<file path="src/rtl/rv32i_pkg.sv">
// rtl/rv32i_pkg.sv - shared size encodings, data-port FSM states and lane helpers
package rv32i_pkg;

    localparam logic [1:0] SIZE_BYTE = 2'b00;
    localparam logic [1:0] SIZE_HALF = 2'b01;
    localparam logic [1:0] SIZE_WORD = 2'b10;
    localparam logic [1:0] SIZE_ILL  = 2'b11;

    typedef enum logic [1:0] {
        ST_IDLE,
        ST_ACC1,
        ST_ACC2,
        ST_CAPT
    } state_e;

    function automatic logic [7:0] size_mask(input logic [1:0] size);
        case (size)
            SIZE_BYTE: return 8'b0000_0001;
            SIZE_HALF: return 8'b0000_0011;
            SIZE_WORD: return 8'b0000_1111;
            default:   return 8'b0000_0000;
        endcase
    endfunction

    // True when the access spills past the end of its word.
    function automatic logic is_split(input logic [1:0] size, input logic [1:0] offset);
        return ((size == SIZE_HALF) && (offset == 2'b11)) ||
               ((size == SIZE_WORD) && (offset != 2'b00));
    endfunction

endpackage

</file>
<file path="src/rtl/rv32i_dmem_align.sv">
// rtl/rv32i_dmem_align.sv - store lane steering and load merge/extend logic
module rv32i_dmem_align
    import rv32i_pkg::*;
(
    input  logic [1:0]  size,
    input  logic [1:0]  offset,
    input  logic        is_unsigned,
    input  logic        split,
    input  logic [31:0] wdata,
    input  logic [31:0] word0,
    input  logic [31:0] word1,
    output logic [7:0]  st_be,
    output logic [63:0] st_data,
    output logic [31:0] ld_data
);

    logic [4:0]  shamt;
    logic [63:0] merged;
    logic [31:0] lo;
    logic        sext;

    assign shamt   = {offset, 3'b000};
    assign st_be   = size_mask(size) << offset;
    assign st_data = {32'b0, wdata} << shamt;

    // The second word only contributes when the access actually spans two words.
    assign merged  = {split ? word1 : 32'b0, word0};
    assign lo      = merged[shamt +: 32];
    assign sext    = ~is_unsigned;

    always_comb begin
        ld_data = 32'b0;
        case (size)
            SIZE_BYTE: ld_data = {{24{sext & lo[7]}}, lo[7:0]};
            SIZE_HALF: ld_data = {{16{sext & lo[15]}}, lo[15:0]};
            SIZE_WORD: ld_data = lo;
            default:   ld_data = 32'b0;
        endcase
    end

endmodule

</file>
<file path="src/rtl/rv32i_dmem_port.sv">
// rtl/rv32i_dmem_port.sv - RV32I data-side access FSM driving a 1-cycle-latency RAM port
module rv32i_dmem_port
    import rv32i_pkg::*;
#(
    parameter int ADDR_W = 30
) (
    input  logic              clk,
    input  logic              reset,
    input  logic              req_valid,
    output logic              req_ready,
    input  logic              req_we,
    input  logic [31:0]       req_addr,
    input  logic [1:0]        req_size,
    input  logic              req_unsigned,
    input  logic [31:0]       req_wdata,
    output logic              rsp_valid,
    output logic [31:0]       rsp_rdata,
    output logic              rsp_err,
    output logic [ADDR_W-1:0] d_addr,
    output logic              d_we,
    output logic [3:0]        d_be,
    output logic [31:0]       d_wdata,
    input  logic [31:0]       d_rdata
);

    state_e            state_q, state_d;
    logic              we_q, we_d;
    logic [1:0]        offset_q, offset_d;
    logic [1:0]        size_q, size_d;
    logic              uns_q, uns_d;
    logic [31:0]       wdata_q, wdata_d;
    logic              split_q, split_d;
    logic              err_q, err_d;
    logic [31:0]       word0_q, word0_d;

    logic              req_ready_q, req_ready_d;
    logic              rsp_valid_q, rsp_valid_d;
    logic [31:0]       rsp_rdata_q, rsp_rdata_d;
    logic              rsp_err_q, rsp_err_d;
    logic [ADDR_W-1:0] d_addr_q, d_addr_d;
    logic              d_we_q, d_we_d;
    logic [3:0]        d_be_q, d_be_d;
    logic [31:0]       d_wdata_q, d_wdata_d;

    logic              in_idle;
    logic [1:0]        al_size;
    logic [1:0]        al_offset;
    logic [31:0]       al_wdata;
    logic [31:0]       al_word0;
    logic [7:0]        st_be;
    logic [63:0]       st_data;
    logic [31:0]       ld_data;

    // In IDLE the lanes for the first access are built from the live request,
    // afterwards from the latched copy.
    assign in_idle   = (state_q == ST_IDLE);
    assign al_size   = in_idle ? req_size      : size_q;
    assign al_offset = in_idle ? req_addr[1:0] : offset_q;
    assign al_wdata  = in_idle ? req_wdata     : wdata_q;
    assign al_word0  = split_q ? word0_q       : d_rdata;

    rv32i_dmem_align u_align (
        .size        (al_size),
        .offset      (al_offset),
        .is_unsigned (uns_q),
        .split       (split_q),
        .wdata       (al_wdata),
        .word0       (al_word0),
        .word1       (d_rdata),
        .st_be       (st_be),
        .st_data     (st_data),
        .ld_data     (ld_data)
    );

    always_comb begin
        state_d     = state_q;
        we_d        = we_q;
        offset_d    = offset_q;
        size_d      = size_q;
        uns_d       = uns_q;
        wdata_d     = wdata_q;
        split_d     = split_q;
        err_d       = err_q;
        word0_d     = word0_q;
        rsp_valid_d = 1'b0;
        rsp_rdata_d = 32'b0;
        rsp_err_d   = 1'b0;
        d_addr_d    = d_addr_q;
        d_we_d      = 1'b0;
        d_be_d      = 4'b0;
        d_wdata_d   = d_wdata_q;

        case (state_q)
            ST_IDLE: begin
                if (req_valid) begin
                    we_d     = req_we;
                    offset_d = req_addr[1:0];
                    size_d   = req_size;
                    uns_d    = req_unsigned;
                    wdata_d  = req_wdata;
                    split_d  = is_split(req_size, req_addr[1:0]);
                    if (req_size == SIZE_ILL) begin
                        err_d   = 1'b1;
                        state_d = ST_CAPT;
                    end else begin
                        err_d     = 1'b0;
                        state_d   = ST_ACC1;
                        d_addr_d  = req_addr[ADDR_W+1:2];
                        d_we_d    = req_we;
                        d_be_d    = st_be[3:0];
                        d_wdata_d = st_data[31:0];
                    end
                end
            end
            ST_ACC1: begin
                if (split_q) begin
                    state_d   = ST_ACC2;
                    d_addr_d  = d_addr_q + ADDR_W'(1);
                    d_we_d    = we_q;
                    d_be_d    = st_be[7:4];
                    d_wdata_d = st_data[63:32];
                end else begin
                    state_d = ST_CAPT;
                end
            end
            ST_ACC2: begin
                word0_d = d_rdata;
                state_d = ST_CAPT;
            end
            ST_CAPT: begin
                rsp_valid_d = 1'b1;
                rsp_err_d   = err_q;
                rsp_rdata_d = (err_q || we_q) ? 32'b0 : ld_data;
                state_d     = ST_IDLE;
            end
            default: state_d = ST_IDLE;
        endcase

        req_ready_d = (state_d == ST_IDLE);
    end

    always_ff @(posedge clk or negedge reset) begin
        if (!reset) begin
            state_q     <= ST_IDLE;
            we_q        <= 1'b0;
            offset_q    <= 2'b0;
            size_q      <= SIZE_BYTE;
            uns_q       <= 1'b0;
            wdata_q     <= 32'b0;
            split_q     <= 1'b0;
            err_q       <= 1'b0;
            word0_q     <= 32'b0;
            req_ready_q <= 1'b1;
            rsp_valid_q <= 1'b0;
            rsp_rdata_q <= 32'b0;
            rsp_err_q   <= 1'b0;
            d_addr_q    <= '0;
            d_we_q      <= 1'b0;
            d_be_q      <= 4'b0;
            d_wdata_q   <= 32'b0;
        end else begin
            state_q     <= state_d;
            we_q        <= we_d;
            offset_q    <= offset_d;
            size_q      <= size_d;
            uns_q       <= uns_d;
            wdata_q     <= wdata_d;
            split_q     <= split_d;
            err_q       <= err_d;
            word0_q     <= word0_d;
            req_ready_q <= req_ready_d;
            rsp_valid_q <= rsp_valid_d;
            rsp_rdata_q <= rsp_rdata_d;
            rsp_err_q   <= rsp_err_d;
            d_addr_q    <= d_addr_d;
            d_we_q      <= d_we_d;
            d_be_q      <= d_be_d;
            d_wdata_q   <= d_wdata_d;
        end
    end

    assign req_ready = req_ready_q;
    assign rsp_valid = rsp_valid_q;
    assign rsp_rdata = rsp_rdata_q;
    assign rsp_err   = rsp_err_q;
    assign d_addr    = d_addr_q;
    assign d_we      = d_we_q;
    assign d_be      = d_be_q;
    assign d_wdata   = d_wdata_q;

endmodule

</file>
<file path="config.mk">
export PLATFORM = ihp-sg13g2
export DESIGN_NAME = rv32i_dmem_port
export DESIGN_NICKNAME = d
export VERILOG_FILES = /design/src/rtl/rv32i_pkg.sv /design/src/rtl/rv32i_dmem_align.sv /design/src/rtl/rv32i_dmem_port.sv
export SDC_FILE = /design/constraint.sdc
export NUM_CORES = 1
export LEC_CHECK = 0
export BUFFER_PORTS_ARGS = -buffer_cell sg13g2_buf_2
export CAP_MARGIN = 25
export CELL_PAD_IN_SITES_DETAIL_PLACEMENT = 1
export CELL_PAD_IN_SITES_GLOBAL_PLACEMENT = 1
export CORE_MARGIN = 25
export CORE_UTILIZATION = 50
export CTS_BUF_LIST = sg13g2_buf_16
export CTS_CLUSTER_DIAMETER = 200
export DETAILED_ROUTE_END_ITERATION = 8
export PLACE_DENSITY_LB_ADDON = 0.1
export SLEW_MARGIN = 20
export SYNTH_ARGS = -nofsm -noshare
export SYNTH_HDL_FRONTEND = slang
export SYNTH_HIERARCHICAL = 1
export SYNTH_SLANG_ARGS = --single-unit
</file>
<file path="constraint.sdc">
create_clock -name clk -period 3.58 [get_ports clk]
set_input_delay 0.179 -clock clk [delete_from_list [all_inputs] [get_ports clk]]
set_output_delay 0.179 -clock clk [all_outputs]
set_load 0.1 [all_outputs]
</file>
Word-level counts from Yosys, hierarchy flattened
Cells that the tools add are included.
{"block": "word_totals", "ff_bits": 176, "inputBits": 103, "out_inout_bits": 102, "wordCells": 79}
{"block": "classes", "n_addsub": 1, "n_eq_ne": 12, "shifts": 3, "muxes": 32, "n_bitwise": 3, "n_reduce_logical": 11}
{"op": "2-to-1 mux 32 bit", "n": 8}
{"op": "case mux 32 bit (3 select lines)", "n": 1}
{"op": "2-to-1 mux 30 bit", "n": 3}
{"op": "case mux 32 bit (2 select lines)", "n": 1}
{"op": "indexed part select 64 x 6 -> 32 bit", "n": 1}
{"op": "left shift 32 x 5 -> 64 bit", "n": 1}
{"op": "case mux 30 bit (2 select lines)", "n": 1}
{"op": "adder 30 x 1 -> 30 bit, second input constant", "n": 1}
{"op": "equality test 2 bit, second input constant", "n": 6}
{"op": "2-to-1 mux 4 bit", "n": 3}
{"op": "case mux 4 bit (3 select lines)", "n": 1}
{"op": "2-to-1 mux 2 bit", "n": 4}
{"op": "case mux 2 bit (4 select lines)", "n": 1}
{"op": "case mux 4 bit (2 select lines)", "n": 1}
{"op": "left shift 4 x 2 -> 8 bit", "n": 1}
{"op": "2-to-1 mux 1 bit", "n": 7}
{"op": "equality test 2 x 1 -> 1 bit, second input constant", "n": 3}
{"op": "logical NOT 2 bit", "n": 3}
{"op": "inequality test 2 bit, second input constant", "n": 3}
{"op": "AND reduction 4 bit", "n": 1}
{"op": "nonzero test 2 bit", "n": 2}
{"op": "bitwise AND 1 bit", "n": 2}
{"op": "logical AND 1 bit", "n": 2}
{"op": "logical OR 1 bit", "n": 2}
{"op": "3 further kinds", "n": 3}

Logic depth before layout (Yosys ltp)
Gate-level depths: netlist of run 1.
{"block": "depth", "ltp_word": 8, "depth_mapped": 12, "ltp_nobuf": 8}

Hierarchy
The synthesis of run 1 kept the hierarchy.
{"module": "rv32i_dmem_port", "n_inst": 1, "cells_per_inst": 704, "area_each_um2": 15242.2}
{"module": "rv32i_dmem_align", "n_inst": 1, "cells_per_inst": 311, "area_each_um2": 3676.9}

Least setup slack after synthesis of run 1
Ideal clock, no wire load.
{"block": "synth_timing", "path_kind": "flip-flop to flip-flop", "startpoint": "register state_q[1]", "endpoint": "register d_wdata_q[1] (netlist: d_wdata[1])", "setup_time_ps": 126, "arrival_time_ps": 1561, "slack_ps": 1893, "path_stages_with_launch": 13, "path_cell_list": "dfrbpq_1 buf_1 or2_1 buf_1 mux2_1 buf_8 buf_2 buf_2 mux2_1 a22oi_1 inv_1 mux2_1 mux2_1"}
{"block": "synth_via", "word_cells_on_any_way": 14, "classes_between": "4 x eq/ne; 1 x shift; 6 x mux; 3 x reduce/logical"}
{"element": "from (decl)", "line": "rv32i_dmem_port.sv:26", "text": "state_e state_q, state_d;"}
{"element": "from (signal assigned)", "line": "rv32i_dmem_port.sv:162", "text": "state_q <= state_d;"}
{"element": "logical NOT 2 bit", "line": "rv32i_dmem_port.sv:56", "text": "assign in_idle = (state_q == ST_IDLE);"}
{"element": "2-to-1 mux 2 bit", "line": "rv32i_dmem_port.sv:58", "text": "assign al_offset = in_idle ? req_addr[1:0] : offset_q;"}
{"element": "net al_offset[1]", "line": "rv32i_dmem_port.sv:47", "text": "logic [1:0] al_offset;"}
{"element": "left shift 32 x 5 -> 64 bit", "line": "rv32i_dmem_align.sv:24", "text": "assign st_data = {32'b0, wdata} << shamt;"}
{"element": "net st_data[33]", "line": "rv32i_dmem_port.sv:51", "text": "logic [63:0] st_data;"}
{"element": "2-to-1 mux 32 bit", "line": "rv32i_dmem_port.sv:116", "text": "if (split_q) begin"}
{"element": "case mux 32 bit (2 select lines)", "line": "rv32i_dmem_port.sv:93", "text": "case (state_q)"}
{"element": "to (signal assigned)", "line": "rv32i_dmem_port.sv:178", "text": "d_wdata_q <= d_wdata_d;"}
{"element": "to (decl)", "line": "rv32i_dmem_port.sv:43", "text": "logic [31:0] d_wdata_q, d_wdata_d;"}
The timed path passes the listed nets, and every way through them passes these cells. The select of a mux whose other input is x is not followed.
A chain may end at the register's enable or synchronous reset.

Worst setup path after layout of run 1
{"block": "layout_timing", "startpoint": "register state_q[0]", "endpoint": "register rsp_rdata_q[13] (netlist: rsp_rdata[13])"}
{"block": "layout_via", "elab_chain_cells": 7, "word_cells_on_any_way": 12, "classes_between": "3 x eq/ne; 1 x shift; 5 x mux; 1 x bitwise; 2 x reduce/logical"}
{"element": "logical NOT 2 bit *", "line": "rv32i_dmem_port.sv:56"}
{"element": "2-to-1 mux 2 bit *", "line": "rv32i_dmem_port.sv:58"}
{"element": "net al_offset[0]", "line": "rv32i_dmem_port.sv:47"}
{"element": "indexed part select 64 x 6 -> 32 bit *", "line": "rv32i_dmem_align.sv:28", "text": "assign lo = merged[shamt +: 32];"}
{"element": "bitwise AND 1 bit", "line": "rv32i_dmem_align.sv:34", "text": "SIZE_BYTE: ld_data = {{24{sext & lo[7]}}, lo[7:0]};"}
{"element": "case mux 32 bit (3 select lines) *", "line": "rv32i_dmem_align.sv:33", "text": "case (size)"}
{"element": "net ld_data[13]", "line": "rv32i_dmem_port.sv:52", "text": "logic [31:0] ld_data;"}
{"element": "2-to-1 mux 32 bit *", "line": "rv32i_dmem_port.sv:133", "text": "rsp_rdata_d = (err_q || we_q) ? 32'b0 : ld_data;"}
{"element": "2-to-1 mux 32 bit *", "line": "rv32i_dmem_port.sv:93"}
{"element": "net rsp_rdata_d[13]", "line": "rv32i_dmem_port.sv:38", "text": "logic [31:0] rsp_rdata_q, rsp_rdata_d;"}
{"element": "to (signal assigned)", "line": "rv32i_dmem_port.sv:173", "text": "rsp_rdata_q <= rsp_rdata_d;"}
{"element": "to (decl)", "line": "rv32i_dmem_port.sv:38"}
Mark *: on every way through the listed nets, which the timed path passes. The rest lies on a longest branch.

==> flow_summary.toml, run 1 <==
[floorplan]
taps = 0
io-pin-count = 205
die_y_um = 245
dieArea_um2 = 59800
core_um2 = 37400
rows = 51
die-width_um = 245
initial_core_util_pct = 50.6

[cts]
cts.clk_slew.worst_paths_ps = 20
cts_max_level = 5
cts.sinks = 176
clk-insertion-delay-late_ps = 290
holdBufCountCts = 0
cts_tree = "built"
root_buffer = "buf_16"
cts_setup_buffers = 0
cts.path.max_buffers = 3
cts_buffers = 49
postCtsResizedCells = 0

[sta]
rsz0062_at_grt = "false"
max_freq_mhz = 438
relSlewSlack_pct = 81.2
clock_skew_ps = 5.35
finalSetupViolations = 0
final-max-slew-violation-count = 0
hold_viol_final = 0
tightest_slew_ps = 471
tns_ps = 0
period_share_pct = 63.7
drv_fanout = 1
fin_crit_ps = 2280

[global_route]
first_global_vias = 9400
grt_usage_pct = 10.4
grt_max_degree = 17
antenna_found_initial = 0
grt_overflow = 0
grt_pass1_wl_um = 70500

[power]
comb_power_share_pct = 44.9
swShare_pct = 36.2
powerDensity_nw_per_um2 = 543
p_sw_mw = 4.55
vdd_drop_max_uv = 6840
p_int_mw = 8.03
power_leakage_nw = 947
pwr-share-clk_pct = 22.1
totalPowerFinal_mw = 12.6
seq_power_share_pct = 33.0

[final_layout]
fillers = 2280
fin_nets = 1408
final_cell_mix = "mux2_1 (258), buf_2 (206), dfrbpq_1 (176)"
mostFrequentLayoutCell = "mux2_1"
drive_above_1_share_pct = 20.5
syn_to_final_growth_pct = 22.4
n_antenna_cell = 0

[place]
hpwl_um = 37500
port_buffers = 204
place.gp.congestion = 0.531

[logic_synthesis]
synth.ff_latch_count = 176
synth_area_um2 = 18900
synth_cell_types = 36
synthCells = 1015
yosysWarnings = 4
syn_avg_cell_area_um2 = 18.6
synth_seq_area_share_pct = 45.6

[min_path]
min_path_type = "input pin to flop"

[worst_setup_path]
critPathRequiredTime_ps = 3750
worst_setup_path_end_kind = "flop"
arrival_ps = 2450
cp_max_fo = 8
critPathKind = "flop to flop"
crit_path_start_kind = "flop"

[routing]
vias = 8587
drtIter0Drc = 511
via_per_inst = 6.51
ant_nets = 0
route.layer.metal2.wl_um = 25000
first_pass_iters = 4
wl_metal3_um = 21500
wl_metal4_um = 1200
wl_um = 47700
route.detailed.drc = 0
wl_per_cell_um = 36.1

[job]
maxCapViolCount = 0

[run_status]
outcome = "complete, but fails checks"
violations = "max-fanout violations"
-- synth_stat cells --
cell      number  area share, %
nand2_2       10           0.58
nand3b_1       1          0.067
buf_4          7           0.54
nand2b_1      18           0.86
mux2_1       258             25
buf_1         54            2.1
nor3_1        19           0.91
dfrbpq_1     176             46
and3_1         7           0.47
a21o_1        24            1.6
and2_1        75            3.6
nor2_2         1          0.058
nand2_1       37            1.4
nor2b_1       20           0.96
nor3_2         1          0.086
or4_1          1          0.077
and4_2         1          0.086
nand4_1       11           0.63
inv_1         37            1.1
nor2_1        35            1.3
mux4_1         9            1.8
buf_2         28            1.3
nor4_1         1          0.058
xor2_1         1          0.077
tielo          1          0.038
and4_1         4           0.31
o21ai_1       49            2.3
or3_1          1          0.067
or2_1          5           0.24
a21oi_1       47            2.3
nor2b_2        1          0.067
buf_8          5           0.62
a221oi_1       9           0.69
nand3_1       20           0.96
a22oi_1       40            2.3
a21oi_2        1          0.077
-- power by group through the flow --
| stage | clock network, mW | logic, mW | registers (mW) |
|---|---|---|---|
| floorplan | 0 | 3.21 | 5.36 |
| global placement | 0 | 5.51 | 4.14 |
| detailed placement | 0 | 5.59 | 4.17 |
| CTS | 2.80 | 5.65 | 4.16 |
| global route | 2.88 | 6.03 | 4.23 |
| finish | 2.78 | 5.64 | 4.15 |
-- metal layers --
layer	GRT usage (%)	part of all wire, %
Metal3	16.9	45
Metal5	0	0
Metal4	0.286	2.5
Metal2	25.6	52
-- kinds of logic (layout without fill, tap and decap cells) --
family	after synthesis	count (layout)	share of synthesized area, %
other	1	9	0.0384
DFF	176	176	45.6
and+or+nand+nor	269	269	12.8
AOI/OAI and AO/OA	170	170	9.28
xor gates and xnor gates	1	1	0.0767
buffers and inverters	131	427	5.64
muxes	267	267	26.6
-- worst max-delay path, cell delays in order (launching register included) --
cell and delay (ps):
dfrbpq_1 220, or2_1 200, mux2_1 220, buf_1 220
buf_1 270, buf_1 250, buf_1 260, nor2b_1 80
a21o_1 130, mux2_1 120, a21o_1 120, and2_1 70
-- worst paths after layout --
| path | start | to | slack (ps) | cells past startpoint |
|---|---|---|---|---|
| worst min-delay path | req_addr[29] | d_addr[27] | 80 | 3 |
| min in group asynchronous | reset | d_addr[12] | 140 | 1 |
| max in group asynchronous | reset | word0_q[28] | 2370 | 6 |
| worst max-delay path | state_q[0] | rsp_rdata[13] | 1300 | 11 |
| worst min register to register | size_q[1] | size_q[1] | 280 | 2 |
| worst max register to register | state_q[0] | rsp_rdata[13] | 1300 | 11 |
-- metrics by stage --
stage / cell area (um^2) / instances / hold slack (ps) / setup slack, ps / utilization (%)
4_1_cts: 23200 / 1319 / 56.3 / 1310 / 61.9
2_1_floorplan: 19000 / 1023 / 263 / 1890 / -
5_1_grt: 23200 / 1319 / 57.5 / 1180 / 61.9
3_5_place_dp: 20800 / 1254 / 276 / 1360 / 55.8
6_report: 23200 / 1319 / 84.1 / 1300 / 61.9
3_3_place_gp: 20800 / 1254 / 276 / 1450 / 55.8
-- layout make-up --
type                    instances  area, um^2  area share (%)
repair buffers                325        2730            11.8
flip-flops and latches        176        8620            37.2
tie cells                       9        65.3           0.282
clock inverters                16        87.1           0.376
clock buffers                  49        2220            9.60
inverters                      37         201           0.870
multi-input cells             707        9220            39.8
-- state kept, by name, indices dropped and copies added (netlist names), 2 cells and up --
name	cells
word0_q	32
wdata_q	32
d_addr	30
rsp_rdata	32
d_be	4
size_q	2
state_q	2
offset_q	2
d_wdata	32
No activity file was read; power rests on OpenSTA's default activity.
==> inputs of run 2 (changes only) <==
Settings changed: CORE_UTILIZATION 50 to 46.
Clock period 3.58 ns to 2.2 ns, I/O delays scaled along.
==> run 2 against run 1 <==
Effect of this change: the flow still finishes with violations (max-fanout violations); power rose by 63%; count of clock-buffer cells in the layout did not move; flip-flop and latch count did not move; combinational power rose by 64%; non-clock buffer count rose by 49; core utilization fell by 3.2 points; largest power group unchanged; sequential share of layout area fell by 1.0 points.
==> flow_summary.toml, run 2 (synthesis results as in run 1) <==
[sta]
hold_ws_ps = 24.8
drv_fanout = 1
relSlewSlack_pct = 80.7
period_share_pct = 84.9
max_freq_mhz = 535
clock_skew_ps = 19.5
final-max-slew-violation-count = 0
rsz0062_at_grt = "false"
tns_ps = 0
fin_crit_ps = 1870
hold_viol_final = 0
finalSetupViolations = 0
tightest_slew_ps = 483

[routing]
wl_um = 47900
route.detailed.drc = 0
via_per_inst = 6.31
first_pass_iters = 5
vias = 8629
drtIter0Drc = 357
wl_per_cell_um = 35.0
ant_nets = 0

[final_layout]
layout.cells.non_filler = 1368
fin_nets = 1457
n_antenna_cell = 0
mostFrequentLayoutCell = "mux2_1"
syn_to_final_growth_pct = 25.8
drive_above_1_share_pct = 21.1
final_cell_mix = "mux2_1 (258), buf_2 (222), dfrbpq_1 (176)"

[global_route]
grt_max_degree = 17
grt_overflow = 0
grt_pass1_wl_um = 70900
grt_usage_pct = 9.61
first_global_vias = 9510
antenna_found_initial = 0

[place]
dp_cells = 1278
hpwl_um = 37900
place.gp.congestion = 0.529
port_buffers = 204

[run_status]
outcome = "complete, but fails checks"
violations = "max-fanout violations"

[floorplan]
core_um2 = 40500
die_y_um = 253
taps = 0
initial_core_util_pct = 46.7
dieArea_um2 = 63900
io-pin-count = 205
die-width_um = 253
rows = 53

[min_path]
worstHoldStart = "req_addr[26]"
min_path_type = "input pin to flop"

[cts]
root_buffer = "buf_16"
cts.sinks = 176
cts.path.max_buffers = 3
cts_buffers = 49
cts.clk_slew.worst_paths_ps = 20
cts_max_level = 5
cts_tree = "built"
clk-insertion-delay-late_ps = 300
postCtsResizedCells = 0

[worst_setup_path]
r2r_start = "state_q[0]"
crit_path_start_kind = "flop"
cp_max_fo = 8
critPathRequiredTime_ps = 2370
worst_setup_path_end_kind = "flop"
cp-startpoint = "state_q[0]"
arrival_ps = 2040
critPathKind = "flop to flop"

[power]
powerDensity_nw_per_um2 = 863
vdd_drop_max_uv = 15300
power_leakage_nw = 1110

[job]
maxCapViolCount = 0
-- run 2: final timing paths --
check                              end  slack [ps]  depth (start not counted)
setup / recovery           d_wdata[24]         330                          9
hold / removal              d_addr[24]          20                          3
setup reg to reg           d_wdata[24]         330                          9
hold reg to reg             d_addr[11]         300                          2
max in group asynchronous   word0_q[2]        1450                          4
min in group asynchronous   wdata_q[3]         230                          2
-- run 2: final cells by class --
type,count,area [um^2]
fill,2501,16700
multi-input combinational,707,9220
sequential,176,8620
timing repair buffer,374,3370
clock buffer,49,2220
inverter,37,201
clock inverter,16,87.1
tie,9,65.3
-- run 2: where the power goes --
part	switching [mW]	internal, mW
Combinational	5.52	3.75
Sequential	0.569	6.18
Clock	1.28	3.25
-- run 2: routing by layer --
| metal | global-route usage, % | wire length, um |
|---|---|---|
| Metal3 | 16.1 | 22600 |
| Metal2 | 23.0 | 24700 |
| Metal4 | 0.0731 | 573 |
| Metal5 | 0 | 0 |
-- run 2: through the flow --
step | utilization (%) | power [mW] | instance area (um^2) | worst slack (ps)
CTS | 58.2 | 20.6 | 23600 | 318
floorplan | - | 13.9 | 19000 | 513
global placement | 52.1 | 15.9 | 21100 | 374
global route | 58.8 | 21.5 | 23800 | 172
detailed placement | 52.1 | 16.0 | 21100 | 336
finish | 58.8 | 20.5 | 23800 | 332
-- run 2: repair_timing --
item                      4_1_cts  5_1_grt
setup buffers                   0        0
hold buffers                   10       15
hold endpoints to repair       10       15
-- run 2: critical path, cell delays in order, from the launching register on --
cell and delay (ps):
dfrbpq_1 240, or2_1 220, buf_1 270, buf_1 220, mux2_1 250, nor2b_1 100
a21oi_1 110, a21oi_1 110, mux2_1 140, mux2_1 110
==> inputs of run 3 (changes only) <==
Settings changed: CORE_UTILIZATION 46 to 42.
Clock period 2.2 ns to 1.51 ns, I/O delays scaled along.
==> run 3 against run 2 <==
Effect of this change: the run still ends with max-fanout violations unresolved; combinational power increased by 60%; power up 52%; cell count up 6.2%; maximum frequency grew 28%; core utilization down 1.1 points; final area is 6.7% higher; sequential power up 46%; largest power group unchanged.
==> flow_summary.toml, run 3 (synthesis results as in run 1) <==
[run_status]
outcome = "complete, but fails checks"
violations = "max-fanout violations"

[sta]
tightest_slew_ps = 319
relSlewSlack_pct = 87.3
fin_crit_ps = 1460
setup_ws_ps = 47.3
finalSetupViolations = 0
clock_skew_ps = 7.71
drv_fanout = 1
rsz0062_at_grt = "true"
final-max-slew-violation-count = 0
max_freq_mhz = 684
hold_viol_final = 0
period_share_pct = 96.9
hold_ws_ps = 24.9

[worst_setup_path]
cp-startpoint = "state_q[0]"
reg2reg_setup_slack_ps = 50
crit_end = "d_wdata[3]"
crit_top_cell = "mux2_1"
cp_max_fo = 8
r2r_start = "state_q[0]"
crit_path_start_kind = "flop"
r2r_end = "d_wdata[3]"
arrival_ps = 1630
cpPeakStageDelay_ps = 200
reg2reg_depth = 9
worst_setup_path_end_kind = "flop"
critPathKind = "flop to flop"
crit_path_cell_trace = "or2_2 > mux2_2 > buf_8 > buf_8 > mux2_1 > a22oi_1 > inv_1 > mux2_1 > mux2_1"
critPathRequiredTime_ps = 1680
worst_path_max_delay_cell = "mux2_2"

[cts]
cts.path.max_buffers = 3
root_buffer = "buf_16"
cts_max_level = 5
cts_tree = "built"
cts.clk_slew.worst_paths_ps = 20
cts.sinks = 176
cts_buffers = 49
clk-insertion-delay-late_ps = 290

[final_layout]
drive_above_1_share_pct = 25.3
mostFrequentLayoutCell = "mux2_1"
syn_to_final_growth_pct = 34.2
layout.cells.non_filler = 1453
fin_nets = 1542
final_util_pct = 57.7
post-route-cell-area_um2 = 25400
n_antenna_cell = 0
final_cell_mix = "mux2_1 (255), buf_2 (239), dfrbpq_1 (164)"

[power]
vdd_drop_max_uv = 28900
power_leakage_nw = 1270
swShare_pct = 35.2
powerDensity_nw_per_um2 = 1230
seq_power_share_pct = 31.5
comb_power_share_pct = 47.4
p_sw_mw = 11.0
pwr-share-clk_pct = 21.1
p_int_mw = 20.3

[place]
pre_cts_ws_ps = -27.4
post_dp_cell_area_um2 = 21900
dp_cells = 1320
hpwl_um = 39400
place.gp.congestion = 0.552
port_buffers = 204

[global_route]
grt_overflow = 0
first_global_vias = 10100
grt_max_degree = 17
antenna_found_initial = 0
grt_pass1_wl_um = 75300
grt_usage_pct = 9.57

[floorplan]
io-pin-count = 205
dieArea_um2 = 68800
die_y_um = 262
die-width_um = 262
core_um2 = 44000
taps = 0
rows = 55
initial_core_util_pct = 43.0

[job]
maxCapViolCount = 0

[routing]
wl_per_cell_um = 34.7
drtIter0Drc = 455
ant_nets = 0
via_per_inst = 6.17
vias = 8965
wl_um = 50400
first_pass_iters = 4
route.detailed.drc = 0

[min_path]
min_path_type = "input pin to flop"
worstHoldStart = "req_wdata[19]"
-- run 3: layout make-up --
class / count / area, um^2
multi-input combinational: 707 / 9250
clock buffer: 49 / 2220
fill: 2706 / 18600
sequential: 176 / 8640
tie: 9 / 65.3
clock inverter: 16 / 87.1
timing repair buffer: 459 / 4920
inverter: 37 / 201
-- run 3: power by group through the flow --
stage	logic [mW]	clock network (mW)	registers [mW]
floorplan	7.73	0	12.7
global placement	14.2	0	9.87
detailed placement	14.4	0	9.91
CTS	14.6	6.64	9.88
global route	15.9	6.85	10.0
finish	14.8	6.60	9.87
-- run 3: worst min-delay path by stage --
| stage | end | slack [ps] | cells past startpoint |
|---|---|---|---|
| finish | wdata_q[19] | 20 | 2 |
| global placement | d_addr[12] | 260 | 3 |
| detailed placement | d_addr[12] | 260 | 3 |
| CTS | wdata_q[7] | 3 | 2 |
| global route | word0_q[23] | 0.002 | 2 |
| floorplan | d_addr[10] | 170 | 0 |
-- run 3: timing repair --
| item | 4_1_cts | 5_1_grt |
|---|---|---|
| setup buffers | 0 | 4 |
| hold buffers | 63 | 1 |
| gates resized for setup | 4 | 28 |
| endpoints found under the setup margin | 7 | 59 |
| pin swaps | 1 | 5 |
| hold endpoints to repair | 64 | 1 |
-- run 3: worst max-delay path: cells and delay by family, from the launching register on --
kind                   cells  cell delay [ps]
buffers and inverters      3              260
AND/OR/NAND/NOR            1              180
AO/OA/AOI/OAI              1              140
multiplexers               4              610
flip-flops                 1              170
-- run 3: through the flow --
step	power, mW	setup TNS [ps]
2_1_floorplan	20.5	-69.3
3_3_place_gp	24.1	-15.9
3_5_place_dp	24.3	-84.2
4_1_cts	31.1	0
5_1_grt	32.8	-60.0
6_report	31.3	0
-- run 3: layer usage --
layer / routed length (um) / vias up / track usage (%)
Metal5: 0 / - / 0
Metal1: - / 4597 / -
Metal3: 24200 / 100 / 16.5
Metal4: 646 / 0 / 0
Metal2: 25600 / 4268 / 22.3
